==> config.mk <==
export PLATFORM = ihp-sg13g2
export DESIGN_NAME = basic_cpu_sequencer
export DESIGN_NICKNAME = d
export VERILOG_FILES = /design/src/rtl/basic_cpu_sequencer_pkg.sv /design/src/rtl/basic_cpu_sequencer_seq_counter.sv /design/src/rtl/basic_cpu_sequencer.sv
export SDC_FILE = /design/constraint.sdc
export NUM_CORES = 1
export LEC_CHECK = 0
export BUFFER_PORTS_ARGS = -buffer_cell sg13g2_buf_2
export CORE_AREA = 25 25 88 91
export CTS_BUF_LIST = sg13g2_buf_4 sg13g2_buf_8
export CTS_CLUSTER_SIZE = 4
export DETAILED_ROUTE_END_ITERATION = 12
export DIE_AREA = 0 0 113 116
export GPL_ROUTABILITY_DRIVEN = 0
export PLACE_DENSITY = 0.66
export SLEW_MARGIN = 20
export SYNTH_ARGS = -nofsm -noshare
export SYNTH_HDL_FRONTEND = slang
export SYNTH_HIERARCHICAL = 1
export SYNTH_SLANG_ARGS = --single-unit
==> constraint.sdc <==
create_clock -name clk -period 3 [get_ports clk]
set_clock_uncertainty 0.05 [all_clocks]
set_input_delay 0.45 -clock clk [delete_from_list [all_inputs] [get_ports clk]]
set_output_delay 0.45 -clock clk [all_outputs]
set_load 0.005 [all_outputs]
==> src/rtl/basic_cpu_sequencer_pkg.sv <==
// Shared encodings for the basic-computer control unit: bus sources, ALU and
// E-flag operations, opcodes, register-reference bit positions and FSM states.
package basic_cpu_sequencer_pkg;

  // Common bus source select
  localparam logic [2:0] BUS_NONE = 3'd0;
  localparam logic [2:0] BUS_AR   = 3'd1;
  localparam logic [2:0] BUS_PC   = 3'd2;
  localparam logic [2:0] BUS_DR   = 3'd3;
  localparam logic [2:0] BUS_AC   = 3'd4;
  localparam logic [2:0] BUS_IR   = 3'd5;
  localparam logic [2:0] BUS_TR   = 3'd6;
  localparam logic [2:0] BUS_MEM  = 3'd7;

  // ALU operation select
  localparam logic [2:0] ALU_NONE = 3'd0;
  localparam logic [2:0] ALU_AND  = 3'd1;
  localparam logic [2:0] ALU_ADD  = 3'd2;
  localparam logic [2:0] ALU_DR   = 3'd3;
  localparam logic [2:0] ALU_CMA  = 3'd4;
  localparam logic [2:0] ALU_CIR  = 3'd5;
  localparam logic [2:0] ALU_CIL  = 3'd6;

  // E flip-flop operation
  localparam logic [1:0] E_HOLD = 2'd0;
  localparam logic [1:0] E_CLR  = 2'd1;
  localparam logic [1:0] E_CMP  = 2'd2;
  localparam logic [1:0] E_LD   = 2'd3;

  // Register strobe bundles, ordered {clr, ld, inr}
  localparam logic [2:0] CTL_NONE = 3'b000;
  localparam logic [2:0] CTL_CLR  = 3'b100;
  localparam logic [2:0] CTL_LD   = 3'b010;
  localparam logic [2:0] CTL_INR  = 3'b001;

  // Opcode field IR[14:12]
  localparam logic [2:0] OP_AND = 3'd0;
  localparam logic [2:0] OP_ADD = 3'd1;
  localparam logic [2:0] OP_LDA = 3'd2;
  localparam logic [2:0] OP_STA = 3'd3;
  localparam logic [2:0] OP_BUN = 3'd4;
  localparam logic [2:0] OP_BSA = 3'd5;
  localparam logic [2:0] OP_ISZ = 3'd6;
  localparam logic [2:0] OP_REG = 3'd7;

  // Register-reference bit positions in IR[11:0]
  localparam int RB_CLA = 11;
  localparam int RB_CLE = 10;
  localparam int RB_CMA = 9;
  localparam int RB_CME = 8;
  localparam int RB_CIR = 7;
  localparam int RB_CIL = 6;
  localparam int RB_INC = 5;
  localparam int RB_SPA = 4;
  localparam int RB_SNA = 3;
  localparam int RB_SZA = 2;
  localparam int RB_SZE = 1;
  localparam int RB_HLT = 0;

  typedef enum logic [1:0] {
    ST_IDLE = 2'd0,
    ST_INIT = 2'd1,
    ST_RUN  = 2'd2
  } state_t;

endpackage

==> src/rtl/basic_cpu_sequencer_seq_counter.sv <==
// Timing counter SC: clear has priority over increment.
module seq_counter #(
  parameter int SC_W = 4
) (
  input  logic            clk,
  input  logic            rst_n,
  input  logic            clr,
  input  logic            inr,
  output logic [SC_W-1:0] t_cnt
);

  // Count register, cleared asynchronously by reset
  always_ff @(posedge clk or negedge rst_n) begin
    if (!rst_n)   t_cnt <= '0;
    else if (clr) t_cnt <= '0;
    else if (inr) t_cnt <= t_cnt + 1'b1;
  end

endmodule

==> src/rtl/basic_cpu_sequencer.sv <==
// Control unit for the 16-bit basic computer: IDLE/INIT/RUN FSM plus timing
// decoder producing the per-register strobes, bus select and ALU/E controls.
module basic_cpu_sequencer
  import basic_cpu_sequencer_pkg::*;
#(
  parameter int SC_W = 4
) (
  input  logic            clk,
  input  logic            rst_n,
  input  logic            start,
  input  logic [15:0]     ir,
  input  logic            dr_zero,
  input  logic            ac_zero,
  input  logic            ac_msb,
  input  logic            e_flag,
  output logic [2:0]      bus_sel,
  output logic [2:0]      ar_ctl,
  output logic [2:0]      pc_ctl,
  output logic [2:0]      dr_ctl,
  output logic [2:0]      ac_ctl,
  output logic            ir_ld,
  output logic            tr_ld,
  output logic            mem_rd,
  output logic            mem_wr,
  output logic [2:0]      alu_op,
  output logic [1:0]      e_ctl,
  output logic [SC_W-1:0] t_cnt,
  output logic            halted
);

  state_t     state, next_state;
  logic       i_ff, i_ld;
  logic       sc_clr, sc_inr;
  logic [2:0] op;

  assign op     = ir[14:12];
  assign halted = (state == ST_IDLE);
  assign tr_ld  = 1'b0;

  seq_counter #(.SC_W(SC_W)) u_sc (
    .clk   (clk),
    .rst_n (rst_n),
    .clr   (sc_clr),
    .inr   (sc_inr),
    .t_cnt (t_cnt)
  );

  // FSM state and indirect-address flip-flop
  always_ff @(posedge clk or negedge rst_n) begin
    if (!rst_n) begin
      state <= ST_IDLE;
      i_ff  <= 1'b0;
    end else begin
      state <= next_state;
      if (i_ld) i_ff <= ir[15];
    end
  end

  // Timing decode: next state, counter control and all datapath strobes
  always_comb begin
    next_state = state;
    sc_clr     = 1'b0;
    sc_inr     = 1'b0;
    i_ld       = 1'b0;
    bus_sel    = BUS_NONE;
    ar_ctl     = CTL_NONE;
    pc_ctl     = CTL_NONE;
    dr_ctl     = CTL_NONE;
    ac_ctl     = CTL_NONE;
    ir_ld      = 1'b0;
    mem_rd     = 1'b0;
    mem_wr     = 1'b0;
    alu_op     = ALU_NONE;
    e_ctl      = E_HOLD;
    case (state)
      ST_IDLE: begin
        sc_clr = 1'b1;
        if (start) next_state = ST_INIT;
      end
      ST_INIT: begin
        pc_ctl     = CTL_CLR;
        ac_ctl     = CTL_CLR;
        e_ctl      = E_CLR;
        sc_clr     = 1'b1;
        next_state = ST_RUN;
      end
      ST_RUN: begin
        sc_inr = 1'b1;
        case (t_cnt)
          SC_W'(0): begin
            bus_sel = BUS_PC;
            ar_ctl  = CTL_LD;
          end
          SC_W'(1): begin
            mem_rd  = 1'b1;
            bus_sel = BUS_MEM;
            ir_ld   = 1'b1;
            pc_ctl  = CTL_INR;
          end
          SC_W'(2): begin
            bus_sel = BUS_IR;
            ar_ctl  = CTL_LD;
            i_ld    = 1'b1;
          end
          SC_W'(3): begin
            if (op == OP_REG) begin
              sc_clr = 1'b1;
              // I/O instructions (I=1) fall through as a NOP; among several
              // set bits the highest index wins.
              if (!i_ff) begin
                if      (ir[RB_CLA]) ac_ctl = CTL_CLR;
                else if (ir[RB_CLE]) e_ctl  = E_CLR;
                else if (ir[RB_CMA]) begin alu_op = ALU_CMA; ac_ctl = CTL_LD; end
                else if (ir[RB_CME]) e_ctl  = E_CMP;
                else if (ir[RB_CIR]) begin alu_op = ALU_CIR; ac_ctl = CTL_LD; e_ctl = E_LD; end
                else if (ir[RB_CIL]) begin alu_op = ALU_CIL; ac_ctl = CTL_LD; e_ctl = E_LD; end
                else if (ir[RB_INC]) ac_ctl = CTL_INR;
                else if (ir[RB_SPA]) pc_ctl = ac_msb  ? CTL_NONE : CTL_INR;
                else if (ir[RB_SNA]) pc_ctl = ac_msb  ? CTL_INR  : CTL_NONE;
                else if (ir[RB_SZA]) pc_ctl = ac_zero ? CTL_INR  : CTL_NONE;
                else if (ir[RB_SZE]) pc_ctl = e_flag  ? CTL_NONE : CTL_INR;
                else if (ir[RB_HLT]) next_state = ST_IDLE;
              end
            end else if (i_ff) begin
              mem_rd  = 1'b1;
              bus_sel = BUS_MEM;
              ar_ctl  = CTL_LD;
            end
          end
          SC_W'(4): begin
            case (op)
              OP_AND, OP_ADD, OP_LDA, OP_ISZ: begin
                mem_rd  = 1'b1;
                bus_sel = BUS_MEM;
                dr_ctl  = CTL_LD;
              end
              OP_STA: begin
                bus_sel = BUS_AC;
                mem_wr  = 1'b1;
                sc_clr  = 1'b1;
              end
              OP_BUN: begin
                bus_sel = BUS_AR;
                pc_ctl  = CTL_LD;
                sc_clr  = 1'b1;
              end
              OP_BSA: begin
                bus_sel = BUS_PC;
                mem_wr  = 1'b1;
                ar_ctl  = CTL_INR;
              end
              default: sc_clr = 1'b1;
            endcase
          end
          SC_W'(5): begin
            case (op)
              OP_AND: begin alu_op = ALU_AND; ac_ctl = CTL_LD; sc_clr = 1'b1; end
              OP_ADD: begin alu_op = ALU_ADD; ac_ctl = CTL_LD; e_ctl = E_LD; sc_clr = 1'b1; end
              OP_LDA: begin alu_op = ALU_DR;  ac_ctl = CTL_LD; sc_clr = 1'b1; end
              OP_BSA: begin bus_sel = BUS_AR; pc_ctl = CTL_LD; sc_clr = 1'b1; end
              OP_ISZ: dr_ctl = CTL_INR;
              default: sc_clr = 1'b1;
            endcase
          end
          SC_W'(6): begin
            sc_clr = 1'b1;
            if (op == OP_ISZ) begin
              bus_sel = BUS_DR;
              mem_wr  = 1'b1;
              pc_ctl  = dr_zero ? CTL_INR : CTL_NONE;
            end
          end
          default: sc_clr = 1'b1;
        endcase
      end
      default: begin
        next_state = ST_IDLE;
        sc_clr     = 1'b1;
      end
    endcase
  end

endmodule

==> qor.txt <==
tap cell count = 0
Die X = 113 µm
core box area = 4010 µm²
synth top area cells = dfrbpq_1 23%, nor2_1 11%, o21ai_1 7.2%
Hold Vio Cnt, Final = 0
Cell Rows = 17
TritonCTS clock tree = done
first drt pass iteration count = 4
Routed Antenna Nets = 0
vias per inst = 5.74
final setup fails = 0
f_max = 488 MHz
Initial Util = 37.5%
gr usage total = 4.81%
Hold-fix buffers, CTS = 0
worst skew pair latency = 0.16 ns
Core Util, Final = 49.9%
largest net degree at the start of global routing = 9
endpoint class of the critical path = output pin
pre-CTS setup slack = 1.10 ns
Max Buffers Root-to-Sink = 2
Post-CTS Resized = 0
slew margin rel. = 86.1%
total grt overflow = 0
max-slew violation count = 0
NumNets Final = 212
die area = 13100 µm²
Gate Count Post-Synth = 134
CP max FO = 7
Min-Delay Path Class = reg2reg
worst slew pin tran = 0.348 ns
Syn. warnings = 4
drt total wl = 4.66 mm
final worst setup slack = 0.950 ns
Synth top cells by count = 22 x nor2_1, 13 x nand2_1, 12 x o21ai_1
# clock sinks = 7
clk root buf = buf_4
initial antenna violation count = 0
max cap viols = 0
CTS H-tree lvls = 1
Post-synth top flop = dfrbpq_1
Setup crit start kind = register
layout filler cell count = 268
first-iteration detailed-routing DRC count = 70
DRC = 0
clock-pin slew on the worst setup and hold paths = 0.03 ns
Syn Area/Cell = 11.2 µm²
Leak = 131 nW
Yosys reg bits = 7
HPWL Detailed = 4.04 mm
Worst Hold Depth = 2
worst reg2reg path endpoint = u_sc/t_cnt[2]
post-synth top area share = 22.8%
required time of the critical path = 2.50 ns
vias in the first global route = 1087
share of post-route cells with drive strength above 1 = 28.7%
CP Class = reg2out
area leader, netlist = dfrbpq_1
setup_tns = 0 ns
RSZ-0062 raised after global routing = false
VDD IR max = 2.41 mV
outcome = completed
Worst R2R Start = u_sc/t_cnt[0]
Ant. Diodes = 0
vias = 1080
worst hold path startpoint = state[0]
R2R cell count = 6
Buffers on Ports = 48
first-pass GRT wire length = 7.08 mm
mapped cell area = 1500 µm²
PD cells = 219 nW/µm²
I/O pins = 52
post-layout min period = 2.05 ns
most common cell in the netlist = nor2_1
area grow syn2layout = 33.1%
die height = 116 µm
register area share after synthesis = 22.8%
end of the worst hold path = state[0]
Critical Path AT = 1.55 ns
setup bufs post-CTS = 0
final period utilization = 68.3%
max-fanout violation count = 0
wire per inst = 24.8 µm
total power draw = 0.000438 W
reg-to-reg setup timing slack = 1.65 ns
Cell variety after synth = 29
clock buffer count from CTS = 3
==> layer usage <==
layer	track usage, %	up-vias	wire length, µm
Metal4	0	0	70
Metal3	6.75	24	1850
Metal2	13.1	484	2740
Metal1	-	572	-
Metal5	0	-	0
==> layout by cell type (no fill, tap or decap), drive strengths merged <==
master | netlist | layout
o21ai | 12 | 12
inv | 10 | 11
xor2 | 4 | 4
and3 | 2 | 2
a21o | 4 | 4
tielo | 1 | 3
nand2 | 13 | 13
xnor2 | 1 | 1
nand2b | 3 | 3
nor2 | 23 | 23
nor3 | 8 | 8
buf | 5 | 56
a21oi | 5 | 5
dfrbpq | 7 | 7
nand3 | 8 | 8
nor2b | 7 | 7
or4 | 1 | 1
or2 | 1 | 1
and2 | 4 | 4
a22oi | 2 | 2
mux2 | 1 | 1
a221oi | 2 | 2
or3 | 1 | 1
nor4 | 3 | 3
nand4 | 6 | 6
==> cells by family (layout without fill, tap and decap cells) <==
kind of cell | Yosys count | count (layout) | synth area share [%]
buf+inv | 15 | 67 | 6.15
mux | 1 | 1 | 1.21
flops | 7 | 7 | 22.8
simple gates | 80 | 80 | 47.5
xor+xnor | 5 | 5 | 4.83
compound gates | 25 | 25 | 17.0
other cells | 1 | 3 | 0.483
==> metrics by stage <==
stage | hold slack (ns) | cell area (µm²) | instances
6_report | 0.290 | 2000 | 188
3_3_place_gp | 0.281 | 1950 | 184
3_5_place_dp | 0.291 | 1950 | 184
5_1_grt | 0.325 | 2000 | 188
4_1_cts | 0.301 | 2000 | 188
2_1_floorplan | 0.269 | 1520 | 136
==> cell type report <==
cell class / count / area [µm²] / share of cell area, %
clock buffers: 3 / 43.5 / 2.18
clock inverters: 1 / 5.44 / 0.272
inverters: 10 / 54.4 / 2.72
multi-input cells: 111 / 1060 / 53.0
flip-flops and latches: 7 / 343 / 17.1
tie cells: 3 / 21.8 / 1.09
repair buffers: 53 / 472 / 23.6
==> how the worst max path moves through the flow <==
stage,slack [ns],end,from
finish,0.95,e_ctl[0],u_sc/t_cnt[0]
global route,0.85,e_ctl[0],u_sc/t_cnt[0]
CTS,0.97,e_ctl[0],u_sc/t_cnt[0]
detailed placement,1.10,e_ctl[1],ir[14]
global placement,1.10,alu_op[1],ir[14]
floorplan,1.34,bus_sel[0],ir[13]
==> worst max-delay path, cell delays in order (launching register included) <==
cell,delay (ns)
dfrbpq_1,0.24
buf_1,0.17
nor2b_1,0.19
nand2_1,0.16
nor3_1,0.32
a21oi_1,0.14
o21ai_1,0.06
buf_2,0.10
==> power by group <==
part	internal, W	switching (W)
registers	0.000162	0.0000172
clock network	0.0000375	0.0000224
logic	0.0000850	0.000114
total	0.000284	0.000154
==> sequential cells by signal, indices dropped and copies added, names as in the netlist <==
register	cells
i_ff	1
state	2
u_sc/t_cnt	4
(Power assumes the default switching activity.)
